**src/rtl/alu_decode_stage.sv**
```systemverilog
// rtl/alu_decode_stage.sv - RV32I OP/OP-IMM/LUI decode stage with a single-entry output register
//
// Purpose: decodes integer compute instructions into an ALU operation code,
// register indices and a sign-extended immediate, and holds the result in a
// one-entry pipeline register that feeds the execute stage.
//
// Ports:
//   clk, rst          clock (rising edge), asynchronous active-high reset
//   flush             kills the held entry and discards the current input
//   in_valid/in_ready instruction handshake from fetch
//   in_instr          32-bit instruction word
//   out_valid/out_ready decoded-entry handshake to execute
//   out_alu_op        ALU operation code (see t_alu_op)
//   out_rd/rs1/rs2    register indices
//   out_imm           sign-extended immediate
//   out_use_imm       ALU operand b selects imm (1) or rs2 (0)
//   out_rd_we         register writeback enable
//   out_illegal       instruction not supported by this stage

module alu_decode_stage #(
  parameter int XLEN = 32
) (
  input  logic            clk,
  input  logic            rst,
  input  logic            flush,
  input  logic            in_valid,
  output logic            in_ready,
  input  logic [31:0]     in_instr,
  output logic            out_valid,
  input  logic            out_ready,
  output logic [3:0]      out_alu_op,
  output logic [4:0]      out_rd,
  output logic [4:0]      out_rs1,
  output logic [4:0]      out_rs2,
  output logic [XLEN-1:0] out_imm,
  output logic            out_use_imm,
  output logic            out_rd_we,
  output logic            out_illegal
);

  // Encoding is {funct7[5], funct3} so OP instructions map straight through.
  typedef enum logic [3:0] {
    ALU_ADD  = 4'b0000,
    ALU_SLL  = 4'b0001,
    ALU_SLT  = 4'b0010,
    ALU_SLTU = 4'b0011,
    ALU_XOR  = 4'b0100,
    ALU_SRL  = 4'b0101,
    ALU_OR   = 4'b0110,
    ALU_AND  = 4'b0111,
    ALU_SUB  = 4'b1000,
    ALU_SRA  = 4'b1101
  } t_alu_op;

  localparam logic [6:0] OPC_OP     = 7'b0110011;
  localparam logic [6:0] OPC_OP_IMM = 7'b0010011;
  localparam logic [6:0] OPC_LUI    = 7'b0110111;
  localparam logic [6:0] F7_ZERO    = 7'b0000000;
  localparam logic [6:0] F7_ALT     = 7'b0100000;

  logic [6:0] opcode;
  logic [4:0] f_rd;
  logic [2:0] funct3;
  logic [4:0] f_rs1;
  logic [4:0] f_rs2;
  logic [6:0] f7;

  assign opcode = in_instr[6:0];
  assign f_rd   = in_instr[11:7];
  assign funct3 = in_instr[14:12];
  assign f_rs1  = in_instr[19:15];
  assign f_rs2  = in_instr[24:20];
  assign f7     = in_instr[31:25];

  t_alu_op        d_alu_op;
  logic [4:0]     d_rd;
  logic [4:0]     d_rs1;
  logic [4:0]     d_rs2;
  logic [XLEN-1:0] d_imm;
  logic           d_use_imm;
  logic           d_rd_we;
  logic           d_illegal;

  // Combinational decode of the incoming word.
  always_comb begin
    d_alu_op  = ALU_ADD;
    d_rd      = f_rd;
    d_rs1     = f_rs1;
    d_rs2     = f_rs2;
    d_imm     = '0;
    d_use_imm = 1'b0;
    d_rd_we   = 1'b0;
    d_illegal = 1'b1;

    case (opcode)
      OPC_OP: begin
        d_alu_op  = t_alu_op'({f7[5], funct3});
        d_rd_we   = 1'b1;
        d_illegal = !((f7 == F7_ZERO) ||
                      ((f7 == F7_ALT) && ((funct3 == 3'b000) || (funct3 == 3'b101))));
      end
      OPC_OP_IMM: begin
        d_imm     = XLEN'($signed(in_instr[31:20]));
        d_use_imm = 1'b1;
        d_rd_we   = 1'b1;
        d_rs2     = '0;
        d_alu_op  = t_alu_op'({1'b0, funct3});
        // Only the right shift uses instr[30] to pick arithmetic; ADDI and
        // the other immediates ignore it.
        if ((funct3 == 3'b101) && f7[5]) begin
          d_alu_op = ALU_SRA;
        end
        case (funct3)
          3'b001:  d_illegal = (f7 != F7_ZERO);
          3'b101:  d_illegal = !((f7 == F7_ZERO) || (f7 == F7_ALT));
          default: d_illegal = 1'b0;
        endcase
      end
      OPC_LUI: begin
        d_rs1     = '0;
        d_imm     = XLEN'($signed({in_instr[31:12], 12'b0}));
        d_use_imm = 1'b1;
        d_rd_we   = 1'b1;
        d_illegal = 1'b0;
      end
      default: begin
        d_illegal = 1'b1;
      end
    endcase

    // Unsupported entries still flow down the pipe but must be inert.
    if (d_illegal) begin
      d_alu_op  = ALU_ADD;
      d_use_imm = 1'b0;
      d_rd_we   = 1'b0;
    end
  end

  logic load;
  logic valid_next;

  assign in_ready = !out_valid || out_ready;
  assign load     = in_valid && in_ready && !flush;

  // EMPTY/FULL state is out_valid itself; flush wins over every handshake.
  always_comb begin
    valid_next = out_valid;
    if (flush) begin
      valid_next = 1'b0;
    end else if (load) begin
      valid_next = 1'b1;
    end else if (out_ready) begin
      valid_next = 1'b0;
    end
  end

  always_ff @(posedge clk or posedge rst) begin
    if (rst) begin
      out_valid   <= 1'b0;
      out_alu_op  <= ALU_ADD;
      out_rd      <= '0;
      out_rs1     <= '0;
      out_rs2     <= '0;
      out_imm     <= '0;
      out_use_imm <= 1'b0;
      out_rd_we   <= 1'b0;
      out_illegal <= 1'b0;
    end else begin
      out_valid <= valid_next;
      if (load) begin
        out_alu_op  <= d_alu_op;
        out_rd      <= d_rd;
        out_rs1     <= d_rs1;
        out_rs2     <= d_rs2;
        out_imm     <= d_imm;
        out_use_imm <= d_use_imm;
        out_rd_we   <= d_rd_we;
        out_illegal <= d_illegal;
      end
    end
  end

endmodule
```
**config.mk**
```make
export PLATFORM = asap7
export DESIGN_NAME = alu_decode_stage
export DESIGN_NICKNAME = d
export VERILOG_FILES = /design/src/rtl/alu_decode_stage.sv
export SDC_FILE = /design/constraint.sdc
export NUM_CORES = 1
export LEC_CHECK = 0
export BUFFER_PORTS_ARGS = -buffer_cell BUFx2_ASAP7_75t_R
export CAP_MARGIN = 20
export CORE_ASPECT_RATIO = 0.6
export CORE_MARGIN = 2.5
export CORE_UTILIZATION = 57
export CORNER = TC
export CTS_CLUSTER_DIAMETER = 20
export DETAILED_ROUTE_END_ITERATION = 10
export PLACE_DENSITY = 0.87
export SYNTH_ARGS = -nofsm -noshare
export SYNTH_HDL_FRONTEND = slang
export SYNTH_SLANG_ARGS = --single-unit
export TNS_END_PERCENT = 30
```
**constraint.sdc**
```tcl
# times in ps, capacitances in fF
create_clock -name clk -period 540 [get_ports clk]
set_input_delay 0 -clock clk [delete_from_list [all_inputs] [get_ports clk]]
set_output_delay 0 -clock clk [all_outputs]
set_load 0.5 [all_outputs]
```
---- Yosys cells after proc, flatten, opt, wreduce, memory -nomap -nowiden ----
Cells that the tools add are included.
operators by class
  $add $sub $neg .......................... 0
  multiply operators ...................... 0
  divide/modulo/power cells ............... 0
  $lt $le $gt $ge ......................... 0
  equality and inequality tests ........... 6
  shift operators ......................... 0
  muxes and demuxes ....................... 15
  bitwise gates (word level) .............. 0
  reduce and logical (&&, ||, !) cells .... 18
operator list
  kind                                                             number
  32-bit case mux with 2 select lines                              1
  7-bit by 6-bit == test with 1-bit output, second input constant  3
  5-bit two-way mux                                                2
  4-bit two-way mux                                                2
  4-bit case mux with 2 select lines                               1
  7-bit by 5-bit == test with 1-bit output, second input constant  1
  7-bit logical NOT                                                1
  1-bit two-way mux                                                7
  7-bit nonzero test                                               1
  1-bit logical AND                                                4
  1-bit logical NOT                                                4
  1-bit logical OR                                                 4
  3-bit by 1-bit == test with 1-bit output, second input constant  1
  3-bit == test, second input constant                             1
  3-bit logical NOT                                                1
  1-bit case mux with 3 select lines                               1
  3-bit nonzero test                                               1
  3-bit OR reduction                                               1
  1-bit case mux with 2 select lines                               1
  2-bit OR reduction                                               1
storage, ports and cells
  bits in registers ....................... 55
  bits in latches ......................... 0
  bits in writable memories ............... 0
  ROM bits ................................ 0
  input bits .............................. 37
  output and inout port bits .............. 56
  word-level logic and storage cells ...... 48
  memories ................................ 0

---- Longest topological paths before layout ----
Gate-level depths: netlist of run 1.
  depth after elaboration ................. 7
  mapped depth ............................ 7
  mapped depth without buffers ............ 5

---- Least setup slack after synthesis of run 1 ----
Ideal clock, no wire load.
  path kind ............................... reg-to-reg
  start ................................... register out_valid
  end ..................................... register out_use_imm
  library setup time ...................... 28.3 ps
  arrival time ............................ 223.4 ps
  data required time ...................... 511.7 ps
  path slack .............................. 288.3 ps
  stages on the path, launching flop included .. 7
  period minus slack after synthesis ...... 251.7 ps
  cells stage by stage .................... DFFASRHQNx1 NOR2x1 OR3x1 OR4x1 OR3x1 BUFx6f OAI22x1
between the ends
  longest elaborated chain between the ends .. 4
ends and longest elaborated chain
  item                             line  text
  start, declared                  29    output logic out_valid,
  start signal, assigned           169   out_valid <= valid_next;
  1-bit logical NOT                142   assign in_ready = !out_valid || out_ready;
  1-bit logical OR                 142
  1-bit logical AND (2 in series)  143   assign load = in_valid && in_ready && !flush;
  end signal, assigned             176   out_use_imm <= d_use_imm;
  end, declared                    36    output logic out_use_imm,
No other way between the ends.
A chain may end at the register's enable or synchronous reset.

---- Final worst setup path of run 1 ----
  start ................................... register out_valid
  end ..................................... register out_imm[31]
between the ends
  longest elaborated chain between the ends .. 4
ends and longest elaborated chain
  item                             line  text
  1-bit logical NOT                142
  1-bit logical OR                 142
  1-bit logical AND (2 in series)  143
  end signal, assigned             175   out_imm <= d_imm;
  end, declared                    35    output logic [XLEN-1:0] out_imm,
No other way between the ends.

==> results of run 1 <==
[registers in the layout (all words and copies together) (netlist names)]
signal	flops
out_imm	32
out_rd	5
out_rs1	5
out_rs2	5
out_alu_op	4
out_illegal	1
out_rd_we	1
out_use_imm	1
out_valid	1
[where the power goes]
part           internal, mW  switching [mW]  total, mW
Sequential           0.0831         0.00361     0.0867
Clock                0.0265          0.0401     0.0666
Combinational        0.0230          0.0245     0.0476
Total                 0.133          0.0682      0.201
[logic make-up after synthesis]
| logic type | Yosys count | share of synthesized area (%) |
|---|---|---|
| buf+inv | 80 | 10.6 |
| xor+xnor | 1 | 0.400 |
| simple gates | 105 | 24.5 |
| compound gates | 40 | 12.4 |
| flops | 55 | 52.0 |
| other cells | 1 | 0.109 |
[final timing paths]
path	to	slack, ps
min reg2reg	out_rs1[1]$_DFFE_PP0P_	55
max reg2reg	out_imm[31]$_DFFE_PP0P_	203
max	out_imm[31]$_DFFE_PP0P_	203
min in group asynchronous	out_alu_op[0]$_DFFE_PP0P_	11
max in group asynchronous	out_imm[23]$_DFFE_PP0P_	485
min	out_rs2[2]$_DFFE_PP0P_	0.8
[cells in the final DEF (no fill, tap or decap)]
cell,count
BUFx10,1
OA21x2,8
NAND3x1,1
OR4x1,4
BUFx4,5
AND2x2,23
OAI22x1,21
INVx2,2
BUFx3,2
AND4x1,1
AND4x2,1
INVx4,2
INVx1,63
OR2x2,5
NOR2x1,2
NAND2x1,14
XOR2x2,1
DFFASRHQNx1,55
AO21x1,7
TIEHIx1,55
OA211x2,3
AND3x1,30
OR3x2,15
BUFx2,170
NOR2x2,1
AND5x2,1
OR3x1,7
OAI21x1,1
[layout make-up]
cell class	instances	area, um2
Inverter	65	2.87
Tie cell	55	2.41
Tap cell	46	1.34
Clock buffer	6	0.714
Sequential cell	55	20.8
Multi-Input combinational cell	146	15.0
Timing Repair Buffer	172	12.6
Fill cell	317	10.8
Clock inverter	2	0.175
[through the flow]
step	util (%)	power (mW)	cells	setup WS, ps	hold WS, ps
4_1_cts	83.3	0.200	543	205	1.22
3_5_place_dp	73.9	0.128	461	223	29.3
2_1_floorplan	-	0.112	336	288	8.61
6_report	83.7	0.201	547	203	0.780
5_1_grt	83.7	0.208	547	187	0.274
3_3_place_gp	73.9	0.127	461	235	28.7
[metal layers]
layer  track usage (%)  share of wire, %  vias to the layer above
M3                14.5                48                      284
M5                2.43               5.4                        0
M1                   -                 -                     1277
M4                4.35                16                       55
M2                14.4                31                     1806
M6                   0                 0                        0
M7                   0                 0                        -
[worst max-delay path: stages, from the launching register on]
cell	delay, ps
DFFASRHQNx1	68
NOR2x1	25
INVx2	13
AND3x1	29
BUFx3	96
NAND2x1	19
BUFx2	27
OAI22x1	13
BUFx2	26
==> results.ini, run 1 <==
[setup_path]
critPathKind = register to register
arrival_ps = 383
r2r-start = out_valid$_DFFE_PP0P_
endpoint_kind = register
critical_path.startpoint_type = register
cp.required_ps = 585
startpoint = out_valid$_DFFE_PP0P_
r2r_cells = 8
crit_fanout = 64

[placement]
placement.io_buffers = 92
routabilityCongestion = 0.532
dpl-instance-area_um2 = 49.3
dp_hpwl_um = 772

[detailed_routing]
drcViolationCount = 0
ant_nets = 0
wl_m4_um = 177
m3WireLength_um = 527
wl_m2_um = 337
routedWlPerCell_um = 2.02
dr.pass1.iters = 3
wirelength_mm = 1.10
drtIter0Drc = 98
routed_via_density = 6.26
vias = 3422

[synth]
yosys_most_used_dff = DFFASRHQNx1
synthCells = 282
synth_area_per_cell_um2 = 0.142
yosysMostFrequentCell = INVx1
synth-seq-area-share_pct = 52.0
synth.area.top_cells = DFFASRHQNx1, OAI22x1, INVx1
synth_common_cells = INVx1, DFFASRHQNx1, AND3x1, AND2x2, OAI22x1
synth_area_um2 = 40.1
synth_cell_types = 27
yosysTopAreaCell = DFFASRHQNx1
async_reset_ff_share_pct = 100
yosysWarnings = 1
yosysTopAreaCellShare_pct = 52.0
ys_ff_latch = 55

[finish]
n_antenna_cell = 0
drive_gt1_share_pct = 47.9
final_area_um2 = 55.9
nNetsFinal = 537
area_delta_synth_final_pct = 39.3

[timing]
finalCriticalPeriod_ps = 337
worstMarginPinSlew_ps = 237
tns_ps = 0
final.period_utilization_pct = 62.5
setup_viol = 0
hold_viol = 0
relSlewSlack_pct = 25.9
finalClockSkew_ps = 3.12
max_freq_ghz = 2.96
rsz0062_at_grt = no
finalMaxSlewViolations = 0

[clocking]
cts_made_buffers = 5
cts_resized = 0
hold_buffers = 74
postCtsSetupBuffers = 0
cts_tree = done
cts_sinks = 55
cts_max_path_buffers = 2
path_clk_slew_ps = 31
h-tree-depth = 2
clockRootBuffer = BUFx4
clock_latency_ps = 60

[global_routing]
grt_max_degree = 65
grt_pass1_vias = 3284
grt_overflow = 0
grt_usage_pct = 7.29
grt_pass1_wl_mm = 1.71

[run]
maxCapViolCount = 0

[power]
powerDensity_nw_per_um2 = 3590
vdd_ir_drop_max_uv = 2830
leakagePower_nw = 45.0

[floorplanning]
initial_utilization_pct = 60.1
chipHeight_um = 11.5
die_x_um = 15.8
ioPinCount = 93
dieArea_um2 = 182
coreArea_um2 = 66.7
std_cell_rows = 23

[outcome]
outcome = finished, final reports clean

[hold_path]
hold_class = input port to register
hp-start = in_instr[22]
hold_path_depth = 5

No activity file was read; power rests on OpenSTA's default activity.
==> run 2, diff against run 1 <==
--- a/config.mk
+++ b/config.mk
@@ -9,11 +9,11 @@
 export CAP_MARGIN = 20
 export CORE_ASPECT_RATIO = 0.6
 export CORE_MARGIN = 2.5
-export CORE_UTILIZATION = 57
+export CORE_UTILIZATION = 48
 export CORNER = TC
 export CTS_CLUSTER_DIAMETER = 20
 export DETAILED_ROUTE_END_ITERATION = 10
-export PLACE_DENSITY = 0.87
+export PLACE_DENSITY = 0.78
 export SYNTH_ARGS = -nofsm -noshare
 export SYNTH_HDL_FRONTEND = slang
 export SYNTH_SLANG_ARGS = --single-unit
==> constraint.sdc (replaced) <==
# times in ps, capacitances in fF
create_clock -name clk -period 300 [get_ports clk]
set_input_delay 0 -clock clk [delete_from_list [all_inputs] [get_ports clk]]
set_output_delay 0 -clock clk [all_outputs]
set_load 0.5 [all_outputs]
==> results.ini, run 2 (synthesized netlist as in run 1, its figures left out) <==
[timing]
max_freq_ghz = 3.62  ; was 2.96 GHz
finalCriticalPeriod_ps = 276  ; was 337 ps
final.period_utilization_pct = 92.0  ; was 62.5%
setup_viol = 0  ; unchanged
relSlewSlack_pct = 23.4  ; was 25.9%
rsz0062_at_grt = no  ; unchanged
tns_ps = 0  ; unchanged
finalClockSkew_ps = 3.28  ; was 3.12 ps
finalMaxSlewViolations = 0  ; unchanged
worstMarginPinSlew_ps = 245  ; was 237 ps
hold_viol = 0  ; unchanged

[setup_path]
slowest_delay_ps = 66  ; was 96 ps
critical_path.startpoint_type = register  ; unchanged
critPathKind = register to register  ; unchanged
worstPathCellList = NOR2x1, INVx2, AND3x1, BUFx10, NAND2x1, OAI22x1, BUFx2  ; was NOR2x1, INVx2, AND3x1, BUFx3, NAND2x1, BUFx2, OAI22x1, BUFx2
crit_fanout = 64  ; unchanged
endpoint_kind = register  ; unchanged
r2r-start = out_valid$_DFFE_PP0P_  ; unchanged
arrival_ps = 321  ; was 383 ps
rr_endpoint = out_imm[0]$_DFFE_PP0P_  ; was out_imm[31]$_DFFE_PP0P_
crit_slowest_cell = DFFASRHQNx1  ; was BUFx3
r2r_slack_ps = 24  ; was 203 ps
startpoint = out_valid$_DFFE_PP0P_  ; unchanged
r2r_cells = 7  ; was 8
cp.required_ps = 345  ; was 585 ps

[detailed_routing]
wirelength_mm = 1.10  ; unchanged
drtIter0Drc = 139  ; was 98
dr.pass1.iters = 4  ; was 3
routed_via_density = 6.10  ; was 6.26
routedWlPerCell_um = 2.00  ; was 2.02 um
ant_nets = 0  ; unchanged
vias = 3368  ; was 3422
drcViolationCount = 0  ; unchanged

[finish]
n_antenna_cell = 0  ; unchanged
num-fill-cells = 444  ; was 317
drive_gt1_share_pct = 48.0  ; was 47.9%
final_cell_mix = BUFx2, INVx1, DFFASRHQNx1, TIEHIx1, AND3x1  ; unchanged
nNetsFinal = 538  ; was 537
utilization_pct = 71.2  ; was 83.7%
area_delta_synth_final_pct = 40.3  ; was 39.3%
layout_commonest_cell = BUFx2  ; unchanged
top_register = out_imm  ; unchanged
largest_reg_flops = 32  ; unchanged

[floorplanning]
die_x_um = 16.8  ; was 15.8 um
chipHeight_um = 12.1  ; was 11.5 um
initial_utilization_pct = 50.7  ; was 60.1%
std_cell_rows = 25  ; was 23
coreArea_um2 = 79.1  ; was 66.7 um2
dieArea_um2 = 203  ; was 182 um2
ioPinCount = 93  ; unchanged

[clocking]
h-tree-depth = 2  ; unchanged
cts_max_path_buffers = 2  ; unchanged
cts_sinks = 55  ; unchanged
clockRootBuffer = BUFx4  ; unchanged
cts_tree = done  ; unchanged
clock_latency_ps = 59  ; was 60 ps
path_clk_slew_ps = 30  ; was 31 ps
cts_made_buffers = 5  ; unchanged

[global_routing]
use_m3_pct = 12.4  ; was 14.5%
grt_pass1_vias = 3212  ; was 3284
top_usage_layer = M2  ; was M3
grt_usage_pct = 6.58  ; was 7.29%
grt_overflow = 0  ; unchanged
grt_max_degree = 65  ; unchanged
grt_pass1_wl_mm = 1.71  ; about the same
gr-usage-m4_pct = 4.37  ; was 4.35%
grt_util_m2_pct = 13.3  ; was 14.4%

[outcome]
outcome = finished, final reports clean  ; unchanged

[power]
leakagePower_nw = 45.7  ; was 45.0 nW
power_mw = 0.367  ; was 0.201 mW
vdd_ir_drop_max_uv = 2270  ; was 2830 uV
powerDensity_nw_per_um2 = 6520  ; was 3590 nW/um2

[hold_path]
hold-path-endpoint = out_imm[11]$_DFFE_PP0P_  ; was out_rs2[2]$_DFFE_PP0P_
hp-start = in_instr[31]  ; was in_instr[22]
hold_class = input port to register  ; unchanged
hold_path_depth = 4  ; was 5

[placement]
dp_hpwl_um = 788  ; was 772 um
placement.io_buffers = 92  ; unchanged
routabilityCongestion = 0.528  ; was 0.532

[run]
maxCapViolCount = 0  ; unchanged

## run 2: metal layers
layer / vias up / wire (um)
M3: 237 / 503
M7: - / 0
M4: 52 / 174
M6: 0 / 0
M1: 1279 / -
M2: 1800 / 366
M5: 0 / 59
## run 2: cell type report
cell class                 instances  area, um2  share of cell area [%]
sequential                        55       20.8                    37.0
multi-input combinational        146       15.0                    26.6
timing repair buffer             173       12.8                    22.7
inverter                          65       2.87                    5.10
tie                               55       2.41                    4.27
tap                               50       1.46                    2.59
clock buffer                       7      0.889                    1.58
clock inverter                     1     0.0729                   0.130
## run 2: how the worst max path moves through the flow
stage,to,slack (ps),depth (start not counted)
after floorplan,out_use_imm$_DFFE_PP0P_,48,6
after detailed placement,out_alu_op[2]$_DFFE_PP0P_,40,5
after global placement,out_alu_op[3]$_DFFE_PP0P_,45,5
final,out_imm[0]$_DFFE_PP0P_,24,7
after global routing,out_imm[0]$_DFFE_PP0P_,17,7
after CTS,out_imm[31]$_DFFE_PP0P_,29,8
## run 2: worst max-delay path: cells and delay by family, from the launching register on
kind,cells,cell delay [ps]
AND/OR/NAND/NOR,3,81
buffers and inverters,3,81
flip-flops,1,66
AO/OA/AOI/OAI,1,19
## run 2: power by group
part	internal, mW	switching [mW]	total [mW]	leakage, nW
registers	0.150	0.00656	0.156	8.36
logic	0.0414	0.0435	0.0849	36.1
clock network	0.0569	0.0690	0.126	1.22
## run 2: repair_timing
item                                   4_1_cts  5_1_grt
endpoints found under the hold margin       99        5
resized for setup                            0        0
setup buffers                                0        0
hold buffers                                75        3
## run 2: stage by stage
stage / std cells / hold slack (ps) / instance area [um2] / worst slack (ps)
2_1_floorplan: 336 / 8.61 / 42.5 / 48.3
3_5_place_dp: 466 / 29.5 / 49.6 / 40.4
4_1_cts: 549 / 0.283 / 56.1 / 29.4
3_3_place_gp: 466 / 29.0 / 49.6 / 44.9
6_report: 552 / 1.18 / 56.3 / 24.0
5_1_grt: 552 / 0.645 / 56.3 / 17.2
